Note: the PDK is modified. The flow below ran on IHP SG13G2 with a modified .lib file, in which the cells' delays, pin capacitances and power were randomly rescaled. The results are therefore not those of the original IHP SG13G2. The other PDK files (.lef, .gds, wire RC) are unchanged.

`src/rtl/lzd_pipe.sv`:
```
// Pipelined leading-zero / redundant-sign-bit detector with normalising shift.
// The count is resolved combinationally at the input; the barrel shift is spread across the stages.
module lzd_pipe #(
  parameter int W           = 29,
  parameter int SHIFT_WIDTH = $clog2(W),
  parameter int STAGES      = 2,
  parameter int TAG_W       = 4
) (
  input  logic                   clk,
  input  logic                   rst,
  input  logic                   in_valid,
  output logic                   in_ready,
  input  logic [W-1:0]           in_data,
  input  logic                   in_mode,
  input  logic [TAG_W-1:0]       in_tag,
  output logic                   out_valid,
  input  logic                   out_ready,
  output logic [SHIFT_WIDTH:0]   out_shift,
  output logic [W-1:0]           out_norm,
  output logic                   out_zero,
  output logic [TAG_W-1:0]       out_tag
);

  localparam int LAST = STAGES - 1;

  logic [SHIFT_WIDTH-1:0] cnt;
  logic                   is_zero;
  logic [W-2:0]           sign_diff;
  logic                   accept;

  logic [STAGES-1:0]      st_valid;
  logic [W-1:0]           st_norm [STAGES];
  logic [SHIFT_WIDTH-1:0] st_amt  [STAGES];
  logic                   st_zero [STAGES];
  logic [TAG_W-1:0]       st_tag  [STAGES];

  logic [STAGES-1:0]      src_valid;
  logic [W-1:0]           src_norm [STAGES];
  logic [SHIFT_WIDTH-1:0] src_amt  [STAGES];
  logic                   src_zero [STAGES];
  logic [TAG_W-1:0]       src_tag  [STAGES];

  logic [STAGES-1:0]      move;
  logic                   chain;

  // Shift step j (by 2**j) belongs to exactly one stage, spreading steps evenly.
  function automatic logic [W-1:0] stage_shift(input logic [W-1:0] d,
                                               input logic [SHIFT_WIDTH-1:0] amt,
                                               input int s);
    logic [W-1:0] r;
    r = d;
    for (int j = 0; j < SHIFT_WIDTH; j++) begin
      if (((j * STAGES) / SHIFT_WIDTH) == s && amt[j]) r = r << (1 << j);
    end
    return r;
  endfunction

  always_comb begin
    is_zero   = (in_data == '0);
    sign_diff = '0;
    cnt       = '0;
    if (in_mode) begin
      for (int i = 0; i < W - 1; i++) sign_diff[i] = in_data[i] ^ in_data[W-1];
      cnt = SHIFT_WIDTH'(W - 1);
      for (int i = 0; i < W - 1; i++) begin
        if (sign_diff[i]) cnt = SHIFT_WIDTH'(W - 2 - i);
      end
    end else begin
      for (int i = 0; i < W; i++) begin
        if (in_data[i]) cnt = SHIFT_WIDTH'(W - 1 - i);
      end
    end
    if (is_zero) cnt = '0;
  end

  // A stage moves when its successor is empty or itself moving; walk from the output back.
  always_comb begin
    move  = '0;
    chain = out_ready;
    for (int s = LAST; s >= 0; s--) begin
      move[s] = chain;
      chain   = chain | ~st_valid[s];
    end
  end

  assign in_ready = ~rst & (~st_valid[0] | move[0]);
  assign accept   = in_valid & in_ready;

  always_comb begin
    src_valid[0] = accept;
    src_norm[0]  = in_data;
    src_amt[0]   = cnt;
    src_zero[0]  = is_zero;
    src_tag[0]   = in_tag;
    for (int s = 1; s < STAGES; s++) begin
      src_valid[s] = st_valid[s-1];
      src_norm[s]  = st_norm[s-1];
      src_amt[s]   = st_amt[s-1];
      src_zero[s]  = st_zero[s-1];
      src_tag[s]   = st_tag[s-1];
    end
  end

  // Payload only loads with a valid operand, so outputs keep the last result across bubbles.
  always_ff @(posedge clk) begin
    if (rst) begin
      st_valid <= '0;
      for (int s = 0; s < STAGES; s++) begin
        st_norm[s] <= '0;
        st_amt[s]  <= '0;
        st_zero[s] <= 1'b0;
        st_tag[s]  <= '0;
      end
    end else begin
      for (int s = 0; s < STAGES; s++) begin
        if (~st_valid[s] | move[s]) begin
          st_valid[s] <= src_valid[s];
          if (src_valid[s]) begin
            st_norm[s] <= stage_shift(src_norm[s], src_amt[s], s);
            st_amt[s]  <= src_amt[s];
            st_zero[s] <= src_zero[s];
            st_tag[s]  <= src_tag[s];
          end
        end
      end
    end
  end

  assign out_valid = st_valid[LAST];
  assign out_shift = {st_zero[LAST], st_amt[LAST]};
  assign out_norm  = st_norm[LAST];
  assign out_zero  = st_zero[LAST];
  assign out_tag   = st_tag[LAST];

endmodule
```
`config.mk`:
```
export PLATFORM = ihp-sg13g2
export DESIGN_NAME = lzd_pipe
export DESIGN_NICKNAME = d
export VERILOG_FILES = /design/src/rtl/lzd_pipe.sv
export SDC_FILE = /design/constraint.sdc
export NUM_CORES = 1
export LEC_CHECK = 0
export BUFFER_PORTS_ARGS = -buffer_cell sg13g2_buf_2
export CAP_MARGIN = 0
export CORE_MARGIN = 18
export CORE_UTILIZATION = 50
export CTS_CLUSTER_SIZE = 7
export DETAILED_ROUTE_END_ITERATION = 12
export LIB_FILES = /design/modified/sg13g2_stdcell_typ_1p20V_25C.lib
export PLACE_DENSITY = 0.73
export SYNTH_ARGS = -nofsm -noshare
export SYNTH_HDL_FRONTEND = slang
export SYNTH_SLANG_ARGS = --single-unit
```
`constraint.sdc`:
```
create_clock -name clk -period 1.3 [get_ports clk]
set_clock_uncertainty 0.2 [all_clocks]
set_input_delay 0 -clock clk [delete_from_list [all_inputs] [get_ports clk]]
set_output_delay 0 -clock clk [all_outputs]
set_load 0.05 [all_outputs]
```
`ihp-sg13g2_excerpts/config.mk`:
```
# Some lines of ihp-sg13g2/config.mk
# The design's config.mk overrides what is set with ?=.
export DONT_USE_CELLS += \
sg13g2_lgcp_1 \
sg13g2_sighold \
sg13g2_slgcp_1 \
sg13g2_dfrbp_2
export IO_PLACER_V ?= Metal2
export IO_PLACER_H ?= Metal3
export CORE_MARGIN ?= 17.5
export PLACE_DENSITY ?= 0.65
export MIN_ROUTING_LAYER    ?= Metal2
export MAX_ROUTING_LAYER    ?= Metal5
```
`ihp-sg13g2_excerpts/tech.lef`:
```
# Some lines of ihp-sg13g2/lef/sg13g2_tech.lef
LAYER Metal1
  TYPE ROUTING ;
  DIRECTION HORIZONTAL ;
  PITCH 0.42 ;
  WIDTH 0.16 ;
END Metal1
LAYER Metal2
  TYPE ROUTING ;
  DIRECTION VERTICAL ;
  PITCH 0.48 ;
  WIDTH 0.20 ;
END Metal2
LAYER Metal3
  TYPE ROUTING ;
  DIRECTION HORIZONTAL ;
  PITCH 0.42 ;
  WIDTH 0.20 ;
END Metal3
LAYER Metal4
  TYPE ROUTING ;
  DIRECTION VERTICAL ;
  PITCH 0.48 ;
  WIDTH 0.20 ;
END Metal4
LAYER Metal5
  TYPE ROUTING ;
  DIRECTION HORIZONTAL ;
  PITCH 0.42 ;
  WIDTH 0.20 ;
END Metal5
# Some lines of ihp-sg13g2/lef/sg13g2_stdcell.lef
SITE CoreSite
  CLASS CORE ;
  SIZE 0.48 BY 3.78 ;
END CoreSite
```
`ihp-sg13g2_excerpts/setRC.tcl`:
```
# Some lines of ihp-sg13g2/setRC.tcl
# kohm/um and pF/um, for estimates until the routed wires are extracted.
set_layer_rc -layer Metal2 -resistance 2.53519E-03 -capacitance 1.69121E-04
set_layer_rc -layer Metal3 -resistance 1.54329E-03 -capacitance 1.82832E-04
set_layer_rc -layer Metal4 -resistance 6.31424E-04 -capacitance 1.66454E-04
set_layer_rc -layer Metal5 -resistance 6.84051E-04 -capacitance 8.57431E-05
set_wire_rc -signal -resistance 2.07259E-03 -capacitance 1.73072E-04
set_wire_rc -clock -resistance 2.48603E-03 -capacitance 1.44812E-04
```
`ihp-sg13g2_excerpts/modified/cells.lib`:
```
/* Modified .lib (not the original IHP SG13G2 values) */
/* Excerpt of the modified library that the flow read. It holds, for a selection of cell families,
   the type with the most total area after synthesis of run 1. Some cells of the worst setup path
   after layout of run 1 are included. Delay tables are given for some arcs of that path, cut to the
   rows and columns near its slews and loads. Where several tables fit an arc's edges, the slowest
   sets its delay; tables that set no delay on this path are left out. Further tables are examples,
   with their first few index points only. Other cells, attributes and tables are omitted. */
/* /design/modified/sg13g2_stdcell_typ_1p20V_25C.lib (modified) */
library (sg13g2_stdcell_typ_1p20V_25C) {
  delay_model : table_lookup;
  capacitive_load_unit (1,pf);
  leakage_power_unit : "1pW";
  time_unit : "1ns";
  voltage_unit : "1V";
  nom_voltage : 1.2;
  power_lut_template (POWER_7x7ds1) {
    variable_1 : input_transition_time;
    variable_2 : total_output_net_capacitance;
  }
  lu_table_template (TIMING_DELAY_7x7ds1) {
    variable_1 : input_net_transition;
    variable_2 : total_output_net_capacitance;
  }
  power_lut_template (passive_POWER_7x1ds1) {
    variable_1 : input_transition_time;
  }
  cell (sg13g2_a21oi_1) {
    area : 9.072;
    pin (Y) {
      direction : "output";
      function : "!((A1*A2)+B1)";
      max_capacitance : 0.3;
      timing () {
        related_pin : "B1";
        timing_sense : negative_unate;
        timing_type : combinational;
        when : "(A1 * !A2)";
        cell_fall (TIMING_DELAY_7x7ds1) {
          index_1 ("0.0186, 0.0966, 0.174, 0.3294");
          index_2 ("0.001, 0.0234, 0.039");
          values ( \
            "0.0166958, 0.0557648, 0.08181", \
            "0.0330364, 0.0903923, 0.118711", \
            "0.0417318, 0.116264, 0.149465", \
            "0.0529227, 0.155067, 0.197592" \
          );
        }
      }
    }
    pin (A1) {
      direction : "input";
      capacitance : 0.00250155;
    }
    pin (A2) {
      direction : "input";
      capacitance : 0.00253108;
    }
    pin (B1) {
      direction : "input";
      capacitance : 0.00238898;
    }
  }
  cell (sg13g2_a221oi_1) {
    area : 14.5152;
    pin (Y) {
      direction : "output";
      function : "!((A1*A2)+(B1*B2)+C1)";
      max_capacitance : 0.3;
      timing () {
        related_pin : "A1";
        timing_sense : negative_unate;
        timing_type : combinational;
        when : "(A2 * B1 * !B2 * !C1)";
        cell_rise (TIMING_DELAY_7x7ds1) {
          index_1 ("0.0186, 0.0966");
          index_2 ("0.001, 0.0234, 0.039");
          values ( \
            "0.0800925, 0.230513, 0.333691", \
            "0.101353, 0.25335, 0.356785" \
          );
        }
      }
    }
    pin (A1) {
      direction : "input";
      capacitance : 0.00246224;
    }
    pin (A2) {
      direction : "input";
      capacitance : 0.00249205;
    }
    pin (B1) {
      direction : "input";
      capacitance : 0.00242736;
    }
    pin (B2) {
      direction : "input";
      capacitance : 0.00250709;
    }
    pin (C1) {
      direction : "input";
      capacitance : 0.0023704;
    }
  }
  cell (sg13g2_a22oi_1) {
    area : 10.8486;
    cell_leakage_power : 148.586;
    pin (Y) {
      direction : "output";
      function : "!((A1*A2)+(B1*B2))";
      max_capacitance : 0.3;
      internal_power () {
        related_pin : "B2";
        rise_power (POWER_7x7ds1) {
          index_1 ("0.0186, 0.0966");
          index_2 ("0.001, 0.0234, 0.039");
          values ( \
            "0.00414095, 0.00453197, 0.00451309", \
            "0.00371719, 0.00417013, 0.00426681" \
          );
        }
      }
    }
    pin (A1) {
      direction : "input";
      capacitance : 0.002576;
    }
    pin (A2) {
      direction : "input";
      capacitance : 0.00256942;
    }
    pin (B1) {
      direction : "input";
      capacitance : 0.00252143;
    }
    pin (B2) {
      direction : "input";
      capacitance : 0.00250277;
    }
  }
  cell (sg13g2_and2_1) {
    area : 9.072;
    cell_leakage_power : 196.782;
    pin (X) {
      direction : "output";
      function : "(A*B)";
      max_capacitance : 0.3;
      timing () {
        related_pin : "A";
        timing_sense : positive_unate;
        timing_type : combinational;
        cell_fall (TIMING_DELAY_7x7ds1) {
          index_1 ("0.0186, 0.0966, 0.174");
          index_2 ("0.001, 0.0234");
          values ( \
            "0.0383387, 0.0763626", \
            "0.0611575, 0.100129", \
            "0.07538, 0.115442" \
          );
        }
      }
    }
    pin (A) {
      direction : "input";
      capacitance : 0.00251713;
    }
    pin (B) {
      direction : "input";
      capacitance : 0.00251076;
    }
  }
  cell (sg13g2_buf_4) {
    area : 14.5152;
    pin (X) {
      direction : "output";
      function : "A";
      max_capacitance : 1.2;
      timing () {
        related_pin : "A";
        timing_sense : positive_unate;
        timing_type : combinational;
        cell_fall (TIMING_DELAY_7x7ds1) {
          index_1 ("0.0186, 0.0966");
          index_2 ("0.001, 0.0936");
          values ( \
            "0.0549512, 0.111448", \
            "0.0878637, 0.145248" \
          );
        }
      }
    }
    pin (A) {
      direction : "input";
      capacitance : 0.00310981;
    }
  }
  cell (sg13g2_buf_8) {
    area : 23.5872;
    cell_leakage_power : 900.497;
    pin (X) {
      direction : "output";
      function : "A";
      max_capacitance : 2.4;
    }
    pin (A) {
      direction : "input";
      capacitance : 0.00719526;
    }
  }
  cell (sg13g2_dfrbpq_1) {
    area : 48.9888;
    cell_leakage_power : 627.935;
    pin (Q) {
      direction : "output";
      function : "IQ";
      max_capacitance : 0.3;
      timing () {
        related_pin : "CLK";
        timing_sense : non_unate;
        timing_type : rising_edge;
        cell_rise (TIMING_DELAY_7x7ds1) {
          index_1 ("0.0186, 0.0966");
          index_2 ("0.001, 0.0234");
          values ( \
            "0.126613, 0.17946", \
            "0.157045, 0.210359" \
          );
        }
      }
    }
    pin (CLK) {
      direction : "input";
      capacitance : 0.00299125;
      internal_power () {
        rise_power (passive_POWER_7x1ds1) {
          index_1 ("0.0186, 0.0966");
          values ( \
            "0.0193319, 0.0186559" \
          );
        }
      }
    }
    pin (D) {
      direction : "input";
      capacitance : 0.00153319;
    }
    pin (RESET_B) {
      direction : "input";
      capacitance : 0.00549359;
    }
    ff (IQ,IQN) {
      clear : "RESET_B'";
      clocked_on : "CLK";
      next_state : "D";
    }
  }
  cell (sg13g2_inv_1) {
    area : 5.4432;
    cell_leakage_power : 90.7246;
    pin (Y) {
      direction : "output";
      function : "!(A)";
      max_capacitance : 0.3;
      timing () {
        related_pin : "A";
        timing_sense : negative_unate;
        timing_type : combinational;
        cell_rise (TIMING_DELAY_7x7ds1) {
          index_1 ("0.0186, 0.0966");
          index_2 ("0.001, 0.0234");
          values ( \
            "0.0180969, 0.0747093", \
            "0.0350534, 0.112094" \
          );
        }
      }
    }
    pin (A) {
      direction : "input";
      capacitance : 0.00246601;
    }
  }
  cell (sg13g2_mux2_1) {
    area : 18.144;
    cell_leakage_power : 197.071;
    pin (X) {
      direction : "output";
      function : "(!S*A0)+(S*A1)";
      max_capacitance : 0.3;
      timing () {
        related_pin : "A0";
        timing_sense : positive_unate;
        timing_type : combinational;
        cell_fall (TIMING_DELAY_7x7ds1) {
          index_1 ("0.0186, 0.0966");
          index_2 ("0.001, 0.0234, 0.039");
          values ( \
            "0.0690016, 0.121847, 0.148456", \
            "0.0914359, 0.145056, 0.171797" \
          );
        }
      }
      internal_power () {
        related_pin : "S";
        rise_power (POWER_7x7ds1) {
          index_1 ("0.0186, 0.0966, 0.174");
          index_2 ("0.001, 0.0234");
          values ( \
            "0.015612, 0.0162667", \
            "0.0154549, 0.0160764", \
            "0.0154013, 0.0159009" \
          );
        }
      }
    }
    pin (A0) {
      direction : "input";
      capacitance : 0.00230786;
    }
    pin (A1) {
      direction : "input";
      capacitance : 0.00239423;
    }
    pin (S) {
      direction : "input";
      capacitance : 0.00419176;
    }
  }
  cell (sg13g2_nand2_1) {
    area : 7.2576;
    cell_leakage_power : 62.5591;
    pin (Y) {
      direction : "output";
      function : "!(A*B)";
      max_capacitance : 0.3;
    }
    pin (A) {
      direction : "input";
      capacitance : 0.00242418;
    }
    pin (B) {
      direction : "input";
      capacitance : 0.00250162;
    }
  }
  cell (sg13g2_nand3_1) {
    area : 9.072;
    pin (Y) {
      direction : "output";
      function : "!(A*B*C)";
      max_capacitance : 0.3;
      timing () {
        related_pin : "A";
        timing_sense : negative_unate;
        timing_type : combinational;
        cell_fall (TIMING_DELAY_7x7ds1) {
          index_1 ("0.0186, 0.0966, 0.174");
          index_2 ("0.001, 0.0234");
          values ( \
            "0.0333865, 0.136985", \
            "0.0527597, 0.164982", \
            "0.0650812, 0.19177" \
          );
        }
      }
    }
    pin (A) {
      direction : "input";
      capacitance : 0.00241901;
    }
    pin (B) {
      direction : "input";
      capacitance : 0.00252797;
    }
    pin (C) {
      direction : "input";
      capacitance : 0.0025025;
    }
  }
  cell (sg13g2_nor2_1) {
    area : 7.2576;
    cell_leakage_power : 72.9727;
    pin (Y) {
      direction : "output";
      function : "!(A+B)";
      max_capacitance : 0.3;
      timing () {
        related_pin : "A";
        timing_sense : negative_unate;
        timing_type : combinational;
        cell_rise (TIMING_DELAY_7x7ds1) {
          index_1 ("0.0186, 0.0966, 0.174");
          index_2 ("0.001, 0.0234");
          values ( \
            "0.0264272, 0.108938", \
            "0.0413347, 0.128545", \
            "0.0494348, 0.145653" \
          );
        }
      }
    }
    pin (A) {
      direction : "input";
      capacitance : 0.00349678;
    }
    pin (B) {
      direction : "input";
      capacitance : 0.00335692;
    }
  }
  cell (sg13g2_o21ai_1) {
    area : 9.072;
    cell_leakage_power : 98.7792;
    pin (Y) {
      direction : "output";
      function : "!((A1+A2)*B1)";
      max_capacitance : 0.3;
      timing () {
        related_pin : "B1";
        timing_sense : negative_unate;
        timing_type : combinational;
        when : "(!A1 * A2)";
        cell_rise (TIMING_DELAY_7x7ds1) {
          index_1 ("0.0186, 0.0966");
          index_2 ("0.001, 0.0234");
          values ( \
            "0.0191342, 0.07582", \
            "0.0364942, 0.107497" \
          );
        }
      }
    }
    pin (A1) {
      direction : "input";
      capacitance : 0.00252866;
    }
    pin (A2) {
      direction : "input";
      capacitance : 0.00250545;
    }
    pin (B1) {
      direction : "input";
      capacitance : 0.00240722;
    }
  }
  cell (sg13g2_or2_1) {
    area : 9.072;
    cell_leakage_power : 118.342;
    pin (X) {
      direction : "output";
      function : "(A+B)";
      max_capacitance : 0.3;
      timing () {
        related_pin : "A";
        timing_sense : positive_unate;
        timing_type : combinational;
        cell_rise (TIMING_DELAY_7x7ds1) {
          index_1 ("0.0186, 0.0966, 0.174");
          index_2 ("0.001, 0.0234");
          values ( \
            "0.0326927, 0.0709578", \
            "0.0542476, 0.0928162", \
            "0.0681483, 0.107221" \
          );
        }
      }
    }
    pin (A) {
      direction : "input";
      capacitance : 0.00286375;
    }
    pin (B) {
      direction : "input";
      capacitance : 0.00266466;
    }
  }
  cell (sg13g2_tiehi) {
    area : 7.2576;
    cell_leakage_power : 60.9694;
    pin (L_HI) {
      direction : "output";
      function : "1";
    }
  }
}
```
# results with the modified .lib
# Word level (Yosys, flattened, before mapping)
# Memories as Yosys holds them, arrays and structs flattened.
# Cells that the tools add are included.
# op_classes
eq_ne	0
n_addsub	0
div_mod_pow	0
muxes	88
n_mul	0
order_cmp	0
reduce_logical	1
n_shift	0
n_bitwise	43
# op_table
operator	n
29-bit 2-to-1 mux	13
5-bit 2-to-1 mux	56
29-bit zero test	1
1-bit XOR	28
1-bit 2-to-1 mux	12
3-bit 2-to-1 mux	4
4-bit 2-to-1 mux	3
1-bit bitwise OR	10
1-bit NOT	3
1-bit AND	2
# totals
reg_bits	2
out_inout_bits	42
ramBits	78
wordCells	138
rom_bits	0
latch_bits	0
memories	4
in_bits	38
# mem_list
memory	words	word_bits	rd	rd_clocked_by_memory_dff	write_ports	line_no	source
st_norm	2	29	2	0	2	32	logic [W-1:0] st_norm [STAGES];
st_amt	2	5	2	0	2	33	logic [SHIFT_WIDTH-1:0] st_amt [STAGES];
st_tag	2	4	2	0	2	35	logic [TAG_W-1:0] st_tag [STAGES];
st_zero	2	1	2	0	2	34	logic st_zero [STAGES];

# Depth between registers and ports, before layout
# Gate-level depths: netlist of run 1.
# depth
ltp_word	38
ltp_mapped	15
ltp_nobuf	10

# Worst setup path before layout of run 1
# OpenSTA, ideal clock, no wires.
# synth_timing
path_type	register -> register
start	register st_valid[1]
end	memory st_norm[1][0], in the netlist st_norm[0][29]
path_slack_ps	-126
arrival_ps	1133
required_time_ps	1007
synth_period_minus_slack_ps	1426
path_stages_with_launch	9
setup_ps	93
path_buffers	1
cell_sequence	dfrbpq_1 -> nor2b_1 -> a21oi_1 -> o21ai_1 -> buf_1 -> nor3_1 -> nor2b_1 -> a22oi_1 -> inv_1
# synth_lines
item	line_no	source
start: declaration	31	logic [STAGES-1:0] st_valid;
start signal: indexed assignment	117	st_valid[s] <= src_valid[s];
end: declaration	32	

# Cells and area after synthesis of run 1, for the excerpt's cell types
# synth_cell_usage
cell_type	n	area_um2
dfrbpq_1	80	3919.1
mux2_1	64	1161.2
a22oi_1	57	618.4
nand2_1	76	551.6
o21ai_1	59	535.2
buf_8	17	401.0
nor2_1	41	297.6
nand3_1	32	290.3
a21oi_1	30	272.2
inv_1	49	266.7
buf_4	14	203.2
a221oi_1	11	159.7
or2_1	16	145.2
and2_1	14	127.0
tiehi	1	7.3
other types (18)	184	2026.7
total	745	10982.2

# Worst setup path after layout of run 1, arc by arc
# Extracted parasitics: loads include the wires, and delays are computed at the effective capacitance, not at the whole load.
# layout_launch
path_type	input -> register
input_arrival_ns	0.0000
# layout_arcs
cell_type	arc	edges	wire_delay_in_ns	input_transition_ns	fanout	output_load_pF	arc_delay_ns
buf_4	A to X	fall to fall	0.0000	0.0001	6	0.0450	0.0735
buf_8	A to X	fall to fall	0.0003	0.0417	3	0.0200	0.0710
and2_1	A to X	fall to fall	0.0004	0.0207	2	0.0063	0.0480
a221oi_1	B1 to Y	fall to rise	0.0000	0.0206	1	0.0057	0.1039
nand3_1	A to Y	rise to fall	0.0001	0.1034	1	0.0130	0.1148
a21o_2	A2 to X	fall to fall	0.0003	0.1030	3	0.0207	0.1446
buf_1	A to X	fall to fall	0.0004	0.0420	3	0.0214	0.0994
buf_2	A to X	fall to fall	0.0002	0.0657	8	0.0293	0.1066
o21ai_1	B1 to Y	fall to rise	0.0004	0.0506	1	0.0031	0.0321
nand3_1	A to Y	rise to fall	0.0000	0.0500	2	0.0116	0.0918
mux2_1	A0 to X	fall to fall	0.0002	0.0898	2	0.0092	0.1091
a221oi_1	A1 to Y	fall to rise	0.0001	0.0371	1	0.0079	0.1314
a21oi_1	B1 to Y	rise to fall	0.0001	0.1217	1	0.0036	0.0430
# layout_path_end
arrival_ns	1.1717
required_time_ns	1.2363
path_slack_ns	0.0646

# results with the modified .lib
==> results of run 1 <==
[flip-flops by register name, summed over array words and instances (netlist names)]
name      cells
st_amt       10
st_norm      58
st_tag        8
st_valid      2
st_zero       2
[stage by stage]
stage / hold WS [ns] / util (%) / total power [mW] / worst slack, ns
floorplan: -0.1308 / - / 7.349 / 0.01157
global placement: -0.07845 / 59.48 / 7.601 / -0.1649
detailed placement: -0.07311 / 59.48 / 7.641 / -0.2495
CTS: 0.0008644 / 65.98 / 11.29 / 0.01495
global route: 0.008769 / 66.46 / 11.56 / -0.005082
finish: 0.006536 / 66.46 / 11.32 / 0.06458
[synthesized netlist by cell type, types with 16 or more instances]
library cell	instances
sg13g2_or2_1	16
sg13g2_inv_1	49
sg13g2_nand2_1	76
sg13g2_buf_8	17
sg13g2_nand3_1	32
sg13g2_a21oi_1	30
sg13g2_o21ai_1	59
sg13g2_nor2b_1	17
sg13g2_buf_1	32
sg13g2_a21o_1	23
sg13g2_a22oi_1	57
sg13g2_nor3_1	32
sg13g2_nand2b_1	18
sg13g2_dfrbpq_1	80
sg13g2_mux2_1	64
sg13g2_nor2_1	41
[area by class of cell]
class	count	area (um2)	share of cell area [%]
clock buffers	17	749.3	5.309
inverters	52	290.3	2.057
flip-flops and latches	80	3919	27.77
multi-input cells	535	5770	40.88
repair buffers	302	2805	19.87
tie cells	80	580.6	4.114
[power by group through the flow]
stage	logic (mW)	clock network (mW)	registers (mW)
final	1.46	3.57	6.29
after global routing	1.56	3.69	6.30
after CTS	1.41	3.59	6.29
after detailed placement	1.31	0	6.33
after global placement	1.28	0	6.33
after floorplan	0.967	0	6.38
[how the worst min path moves through the flow]
| stage | slack, ns | start | cells after the start | endpoint |
|---|---|---|---|---|
| CTS | 0.0009 | in_data[7] | 6 | st_norm[0][13] |
| global placement | -0.08 | rst | 2 | st_amt[0][8] |
| finish | 0.007 | in_data[7] | 6 | st_norm[0][13] |
| detailed placement | -0.07 | rst | 2 | st_amt[0][8] |
| floorplan | -0.13 | in_valid | 2 | st_valid[0] |
| global route | 0.009 | in_data[24] | 6 | st_norm[0][24] |
[worst max-delay path: stages]
cell             delay (ns)
sg13g2_buf_4           0.07
sg13g2_buf_8           0.07
sg13g2_and2_1          0.05
sg13g2_a221oi_1        0.10
sg13g2_nand3_1         0.11
sg13g2_a21o_2          0.14
sg13g2_buf_1           0.10
sg13g2_buf_2           0.11
sg13g2_o21ai_1         0.03
sg13g2_nand3_1         0.09
sg13g2_mux2_1          0.11
sg13g2_a221oi_1        0.13
sg13g2_a21oi_1         0.04
[cell families (layout without fill, tap and decap cells)]
kind of cell           after synthesis  in the layout
and+or+nand+nor                    287            287
AOI/OAI and AO/OA                  180            180
buffers and inverters              129            371
DFF                                 80             80
muxes                               68             68
other                                1             80
[routing by layer]
metal,vias to the layer above,part of all wire [%],wire (um),track usage (%)
Metal1,3238,-,-,-
Metal2,2980,54,13750,27.50
Metal3,224,40,10170,13.98
Metal4,2,5.6,1423,0.4502
Metal5,-,0.087,22,0
[repair_timing]
item,in CTS,in global routing
setup endpoints to repair,1,29
gates resized for setup,0,19
setup buffers,1,2
hold buffers,38,0
pin swaps,1,7
endpoints found under the hold margin,72,0
==> results.py, run 1 <==
metrics = {
    "synthesis": {
        "post_synth_and_or_nand_nor_area_fraction_pct": 23.13,
        "ys_ff_latch": 80,
        "yosys.cell_types.count": 33,
        "largest_family_of_logic_cells_by_synthesized_area": "simple AND/OR/NAND/NOR gates",
        "synth_area_leader_cell": "sg13g2_dfrbpq_1",
        "synth_compound_area_share_pct": 17.10,
        "gate_count_after_technology_mapping": 745,
        "post_synth_xor_area_fraction_pct": 0,
        "ys.flop_type": "sg13g2_dfrbpq_1",
        "muxShareOfSynthArea_pct": 11.96,
        "yosys-top-cells-area": "sg13g2_dfrbpq_1 36%, sg13g2_mux2_1 11%, sg13g2_a22oi_1 5.6%, sg13g2_nand2_1 5.0%, sg13g2_o21ai_1 4.9%",
        "synth_top_area_share_pct": 35.69,
        "synth.yosys.seq_area_share_pct": 35.69,
        "ys_warn_count": 1,
        "netlist_area_um2": 10980,
        "avgSynthCellArea_um2": 14.74,
    },
    "final_layout": {
        "drive_above_1_share_pct": 13.32,
        "area.growth.synth_to_final_pct": 28.49,
        "finalInstanceArea_um2": 14110,
        "layout_commonest_cell": "sg13g2_buf_1",
        "most-common-layout-cells": "151 x sg13g2_buf_1, 106 x sg13g2_buf_2, 80 x sg13g2_dfrbpq_1, 80 x sg13g2_tiehi, 76 x sg13g2_nand2_1",
        "final.fill_count": 1073,
        "fin_cells": 1066,
        "antennaDiodeCount": 0,
        "finalNetCount": 1106,
    },
    "timing": {
        "drv_fanout": 1,
        "max_freq_ghz": 0.8094,
        "final.min_clock_period_ns": 1.235,
        "relSlewSlack_pct": 92.49,
        "part_of_the_cycle_the_worst_path_needs_pct": 95.03,
        "setup_viol_count_final": 0,
        "fin_setup_tns_ns": 0,
        "final-max-slew-violation-count": 0,
        "max_slew.worst_pin.slew_ns": 0.1882,
        "timing.final.hold_violations": 0,
        "setup_repair_after_global_routing_missed_its_margin": "yes",
    },
    "die": {
        "die-width_um": 184.2,
        "core-area_um2": 21240,
        "die_height_um": 184.2,
        "dieArea_um2": 33940,
        "nWellTaps": 0,
        "rows": 38,
        "initial_utilization_pct": 51.73,
        "ios": 80,
    },
    "worst_setup_path": {
        "timing.reg2reg.worst_path_depth": 6,
        "worstPathMaxFanout": 8,
        "worstPathArrival_ns": 1.17,
        "critPathKind": "in2reg",
        "worstReg2RegStart": "st_valid[1]",
        "r2r_setup_slack_ns": 0.07,
        "rr_endpoint": "st_tag[0][0]",
        "critical_path.startpoint": "in_data[28]",
        "timing.critical_path.required_ns": 1.24,
        "end_kind": "flop",
        "cp-endpoint": "st_norm[0][28]",
        "start_kind": "primary input",
    },
    "placement": {
        "gpl.final_weighted_congestion": 0.5242,
        "detailedPlacementHpwl_um": 19900,
        "post_dp_cell_area_um2": 12630,
        "portBuffers": 79,
        "dpl.cell_count": 1010,
    },
    "drt": {
        "detail_route.vias_per_cell": 6.045,
        "num_vias": 6444,
        "routed_wirelength_um": 25370,
        "ant_nets": 0,
        "detail_route.drc_violations": 0,
        "avgRoutedWirePerCell_um": 23.79,
        "drt_pass1_iterations": 5,
        "detailedRoute.firstIterationViolations": 449,
    },
    "flow_run": {
        "maxCapViolations": 0,
    },
    "power_and_ir_drop": {
        "sequential_share_of_power_pct": 55.6,
        "clockPowerShare_pct": 31.5,
        "power.share.switching_pct": 12.67,
        "cell_internal_pwr_mw": 9.882,
        "cellPowerDensity_nw_per_um2": 801.7,
        "netSwitchingPower_mw": 1.433,
        "vdd.ir_drop.worst_uv": 25570,
        "power.static_leakage_nw": 583.1,
        "share_comb_of_total_power_pct": 12.9,
    },
    "global_routing": {
        "wire_length_of_the_first_global_routing_pass_um": 40490,
        "globalRouteOverflowTotal": 0,
        "initial_antenna_violation_count": 0,
        "grt_use_total_pct": 10.08,
        "grt_start_max_net_pins": 17,
        "grt_pass1_vias": 6325,
    },
    "cts": {
        "numClockSinks": 80,
        "clock_latency_ns": 0.23,
        "tritoncts.num_buffers": 17,
        "tritoncts": "done",
        "clk_transition_reported_paths_ns": 0.02,
        "clock_tree.htree_level_count": 4,
        "cts.path.max_buffers": 2,
        "cts_root_buffer": "sg13g2_buf_8",
    },
    "status": {
        "failed_checks": "max-fanout violations",
        "run_status": "finished, violations left",
    },
    "hold_path": {
        "hold_class": "in2reg",
    },
}
Note: power is estimated with default switching activity, not from simulation.
==> run 2: changes to the inputs <==
--- a/config.mk
+++ b/config.mk
@@ -7,6 +7,7 @@
 export LEC_CHECK = 0
 export BUFFER_PORTS_ARGS = -buffer_cell sg13g2_buf_2
 export CAP_MARGIN = 0
+export CORE_ASPECT_RATIO = 1.5
 export CORE_MARGIN = 18
 export CORE_UTILIZATION = 50
 export CTS_CLUSTER_SIZE = 7
# results with the modified .lib
==> results.py, run 2 (synthesized netlist as in run 1, its figures left out) <==
metrics = {
    "cts": {
        "numClockSinks": 80,
        "tritoncts.num_buffers": 17,
        "tritoncts": "done",
        "clock_latency_ns": 0.23,
        "cts_root_buffer": "sg13g2_buf_8",
        "clk_transition_reported_paths_ns": 0.02,
        "cts.path.max_buffers": 2,
        "clock_tree.htree_level_count": 4,
    },
    "drt": {
        "route.layer.metal2.wl_um": 13220,
        "detail_route.drc_violations": 0,
        "routed_wirelength_um": 24600,
        "avgRoutedWirePerCell_um": 22.49,
        "drt_pass1_iterations": 4,
        "metal4_length_um": 2170,
        "detailedRoute.firstIterationViolations": 507,
        "ant_nets": 0,
        "num_vias": 6435,
        "detail_route.vias_per_cell": 5.882,
        "metal3RoutedLength_um": 9207,
    },
    "die": {
        "nWellTaps": 0,
        "die_height_um": 217.5,
        "ios": 80,
        "dieArea_um2": 34160,
        "core-area_um2": 21400,
        "die-width_um": 157.0,
        "initial_utilization_pct": 51.32,
        "rows": 47,
    },
    "final_layout": {
        "top_register": "st_norm",
        "drive_above_1_share_pct": 12.80,
        "area.growth.synth_to_final_pct": 29.40,
        "top_regs": "st_norm x58, st_amt x10, st_tag x8",
        "most-common-layout-cells": "184 x sg13g2_buf_1, 111 x sg13g2_buf_2, 80 x sg13g2_dfrbpq_1, 80 x sg13g2_tiehi, 76 x sg13g2_nand2_1",
        "final.fill_count": 1119,
        "finalNetCount": 1134,
        "largest_reg_flops": 58,
        "antennaDiodeCount": 0,
        "layout_commonest_cell": "sg13g2_buf_1",
    },
    "power_and_ir_drop": {
        "cellPowerDensity_nw_per_um2": 794.5,
        "totalPowerFinal_mw": 11.29,
        "power.static_leakage_nw": 577.8,
        "vdd.ir_drop.worst_uv": 14940,
    },
    "placement": {
        "detailedPlacementHpwl_um": 19700,
        "gpl.final_weighted_congestion": 0.5304,
        "portBuffers": 79,
    },
    "worst_setup_path": {
        "critPathKind": "in2reg",
        "r2r_setup_slack_ns": 0.09,
        "worstPathArrival_ns": 1.21,
        "timing.critical_path.required_ns": 1.24,
        "path_cells": "buf_2, buf_2, nor4_1, o21ai_1, a221oi_1, nand3b_1, buf_2, buf_2, mux2_1, mux2_1, a22oi_1, nand2_1",
        "worst_path_dominant_cell_family": "compound AO/OA/AOI/OAI gates",
        "worstPathMaxFanout": 8,
        "end_kind": "flop",
        "max_stage_delay_ns": 0.17,
        "start_kind": "primary input",
        "path_buf_inv": 4,
        "slowest_library_cell_on_the_worst_path": "sg13g2_a221oi_1",
        "cp_common_cell": "sg13g2_buf_2",
    },
    "status": {
        "run_status": "finished, violations left",
        "failed_checks": "max-fanout violations",
    },
    "timing": {
        "timing.hold.ws_ns": 0.003425,
        "final.min_clock_period_ns": 1.275,
        "part_of_the_cycle_the_worst_path_needs_pct": 98.04,
        "max_slew.worst_pin.slew_ns": 0.2239,
        "relSlewSlack_pct": 91.07,
        "final-max-slew-violation-count": 0,
        "drv_fanout": 1,
        "fin_setup_tns_ns": 0,
        "setup_viol_count_final": 0,
        "max_freq_ghz": 0.7846,
        "timing.final.hold_violations": 0,
    },
    "global_routing": {
        "initial_antenna_violation_count": 0,
        "grt_pass1_vias": 6147,
        "grt_use_total_pct": 9.605,
        "globalRouteOverflowTotal": 0,
        "grt_start_max_net_pins": 17,
        "wire_length_of_the_first_global_routing_pass_um": 38370,
    },
    "hold_path": {
        "hold_class": "in2reg",
    },
    "flow_run": {
        "maxCapViolations": 0,
    },
}
==> run 2: what timing repair did <==
action                     4_1_cts  5_1_grt
resized for setup                0        7
hold buffers                    31        1
setup buffers                    0        2
hold endpoints to repair        64        2
setup endpoints to repair        0       11
==> run 2: cell type report <==
type | count | area [um2] | area share, %
multi-input combinational | 535 | 5750 | 40.45
tie | 80 | 580.6 | 4.085
inverter | 52 | 290.3 | 2.042
clock buffer | 17 | 749.3 | 5.272
sequential | 80 | 3919 | 27.57
timing repair buffer | 330 | 2925 | 20.58
==> run 2: worst min-delay path: stages <==
cell	delay (ns)
sg13g2_buf_2	0.09
sg13g2_buf_2	0.11
sg13g2_a21oi_1	0.06
sg13g2_a21oi_1	0.04
sg13g2_a221oi_1	0.07
sg13g2_a21oi_1	0.03
==> run 2: where the power goes <==
group / internal, mW / switching, mW / total (mW)
registers: 6.21 / 0.0794 / 6.29
logic: 0.845 / 0.603 / 1.45
clock network: 2.83 / 0.723 / 3.55
==> run 2: stage by stage <==
stage,instance area (um2),worst slack (ns),util [%],cells
final,14210,0.02544,66.41,1094
after global routing,14210,-0.03099,66.41,1094
after CTS,14150,0.04755,66.08,1092
after detailed placement,12890,-0.1548,60.22,1044
after global placement,12890,-0.1411,60.22,1044
after floorplan,11560,0.01157,-,824
==> run 2: routing by layer <==
| metal | GRT usage [%] | vias to the layer above | part of all wire (%) |
|---|---|---|---|
| Metal1 | - | 3301 | - |
| Metal2 | 25.71 | 2875 | 54 |
| Metal3 | 12.91 | 259 | 37 |
| Metal4 | 1.125 | 0 | 8.8 |
| Metal5 | 0 | - | 0 |
==> run 2: worst paths after layout <==
kind,from,end,cells past startpoint
hold / removal,in_data[27],st_norm[0][28],6
setup reg to reg,st_valid[1],st_amt[0][7],8
setup / recovery,in_data[15],st_norm[0][9],12
hold reg to reg,st_norm[0][56],st_norm[0][56],2
==> run 3: changes to the inputs <==
--- a/config.mk
+++ b/config.mk
@@ -13,7 +13,7 @@
 export CTS_CLUSTER_SIZE = 7
 export DETAILED_ROUTE_END_ITERATION = 12
 export LIB_FILES = /design/modified/sg13g2_stdcell_typ_1p20V_25C.lib
-export PLACE_DENSITY = 0.73
+export PLACE_DENSITY = 0.7
 export SYNTH_ARGS = -nofsm -noshare
 export SYNTH_HDL_FRONTEND = slang
 export SYNTH_SLANG_ARGS = --single-unit
# results with the modified .lib
==> results.py, run 3 (synthesized netlist as in run 1, its figures left out) <==
metrics = {
    "final_layout": {
        "top_regs": "st_norm x58, st_amt x10, st_tag x8",
        "final.fill_count": 1144,
        "largest_reg_flops": 58,
        "most-common-layout-cells": "156 x sg13g2_buf_1, 119 x sg13g2_buf_2, 80 x sg13g2_dfrbpq_1, 80 x sg13g2_tiehi, 74 x sg13g2_nand2_1",
        "finalInstanceArea_um2": 14150,
        "layout_commonest_cell": "sg13g2_buf_1",
        "drive_above_1_share_pct": 13.73,
        "top_register": "st_norm",
        "multi_input_area_um2": 5761,
        "layout.area.seq_um2": 3919,
        "antennaDiodeCount": 0,
        "area.growth.synth_to_final_pct": 28.77,
        "finalNetCount": 1118,
    },
    "worst_setup_path": {
        "worstPathMaxFanout": 8,
        "critPathKind": "in2reg",
        "worstPathArrival_ns": 1.16,
        "timing.critical_path.required_ns": 1.24,
        "path_cells": "buf_2, buf_2, buf_1, nor3_1, buf_1, a22oi_1, nor2_1, a221oi_1, o21ai_1, buf_1, and2_1, buf_1, a22oi_1, nand2_1",
        "path_buf_inv": 6,
        "max_stage_delay_ns": 0.14,
        "cp_common_cell": "sg13g2_buf_1",
        "slowest_library_cell_on_the_worst_path": "sg13g2_buf_1",
        "start_kind": "primary input",
        "worst_path_dominant_cell_family": "buffers and inverters",
        "end_kind": "flop",
    },
    "global_routing": {
        "wire_length_of_the_first_global_routing_pass_um": 40580,
        "grt_use_total_pct": 10.21,
        "grt_start_max_net_pins": 17,
        "globalRouteOverflowTotal": 0,
        "initial_antenna_violation_count": 0,
        "grt_pass1_vias": 6306,
    },
    "cts": {
        "numClockSinks": 80,
        "clock_tree.htree_level_count": 4,
        "tritoncts": "done",
        "clock_latency_ns": 0.23,
        "cts.path.max_buffers": 2,
        "clk_transition_reported_paths_ns": 0.02,
        "tritoncts.num_buffers": 17,
        "cts_root_buffer": "sg13g2_buf_8",
    },
    "power_and_ir_drop": {
        "power.static_leakage_nw": 576.1,
        "vdd.ir_drop.worst_uv": 24730,
        "totalPowerFinal_mw": 11.32,
        "cellPowerDensity_nw_per_um2": 800.0,
    },
    "die": {
        "nWellTaps": 0,
        "dieArea_um2": 34160,
        "core-area_um2": 21400,
        "initial_utilization_pct": 51.32,
        "die_height_um": 217.5,
        "die-width_um": 157.0,
        "rows": 47,
        "ios": 80,
    },
    "timing": {
        "final-max-slew-violation-count": 0,
        "drv_fanout": 1,
        "relSlewSlack_pct": 90.89,
        "timing.hold.ws_ns": 0.009868,
        "max_slew.worst_pin.slew_ns": 0.2283,
        "setup_viol_count_final": 0,
        "part_of_the_cycle_the_worst_path_needs_pct": 94.39,
        "final.min_clock_period_ns": 1.227,
        "fin_setup_tns_ns": 0,
        "max_freq_ghz": 0.8149,
        "timing.final.hold_violations": 0,
    },
    "drt": {
        "detailedRoute.firstIterationViolations": 599,
        "routed_wirelength_um": 25970,
        "num_vias": 6665,
        "detail_route.drc_violations": 0,
        "drt_pass1_iterations": 5,
        "avgRoutedWirePerCell_um": 24.09,
        "ant_nets": 0,
        "detail_route.vias_per_cell": 6.183,
    },
    "hold_path": {
        "hold_class": "in2reg",
    },
    "placement": {
        "post_dp_cell_area_um2": 12700,
        "detailedPlacementHpwl_um": 20930,
        "gpl.final_weighted_congestion": 0.5245,
        "portBuffers": 79,
    },
    "status": {
        "failed_checks": "max-fanout violations",
        "run_status": "finished, violations left",
    },
    "flow_run": {
        "maxCapViolations": 0,
    },
}
-- run 3: per-stage QoR --
step,utilization [%],instances,worst slack [ns]
6_report,66.08,1078,0.07288
5_1_grt,66.08,1078,-0.005803
4_1_cts,65.67,1072,0.02022
3_5_place_dp,59.35,1018,-0.1757
3_3_place_gp,59.35,1018,-0.1464
2_1_floorplan,-,824,0.01157
-- run 3: layout make-up --
class / instances / share of cell area (%)
clock buffers: 17 / 5.298
inverters: 52 / 2.052
multi-input cells: 535 / 40.73
flip-flops and latches: 80 / 27.71
tie cells: 80 / 4.105
repair buffers: 314 / 20.11
-- run 3: worst register-to-register path, stage delays in order, from the launching register on --
cell and delay (ns):
sg13g2_dfrbpq_1 0.15, sg13g2_nor2b_1 0.09, sg13g2_a21oi_2 0.07, sg13g2_nand2_2 0.07, sg13g2_buf_2 0.10, sg13g2_mux2_1 0.11
sg13g2_dlygate4sd3_1 0.33
-- run 3: timing repair --
item,4_1_cts,5_1_grt
hold buffers,37,1
setup buffers,0,5
setup endpoints to repair,0,30
hold endpoints to repair,56,1
resized for setup,0,12
-- run 3: worst paths after layout --
check / from / endpoint / slack [ns] / depth (start not counted)
worst max register to register: st_valid[1] / st_tag[0][0] / 0.09 / 6
worst min register to register: st_norm[0][57] / st_norm[0][57] / 0.02 / 2
worst min-delay path: in_data[18] / st_norm[0][25] / 0.01 / 5
worst max-delay path: in_data[28] / st_norm[0][8] / 0.07 / 14
-- run 3: power by group --
group          switching, mW  total (mW)  internal [mW]
Combinational          0.617        1.46          0.847
Clock                  0.729        3.56           2.83
Sequential            0.0799        6.29           6.21
Total                   1.43        11.3           9.89
-- run 3: per-layer routing --
layer   track usage (%)  wire (um)  share of wire, %
Metal5                0          0                 0
Metal4            1.861       2920                11
Metal3            12.52       9273                36
Metal2            28.18      13780                53
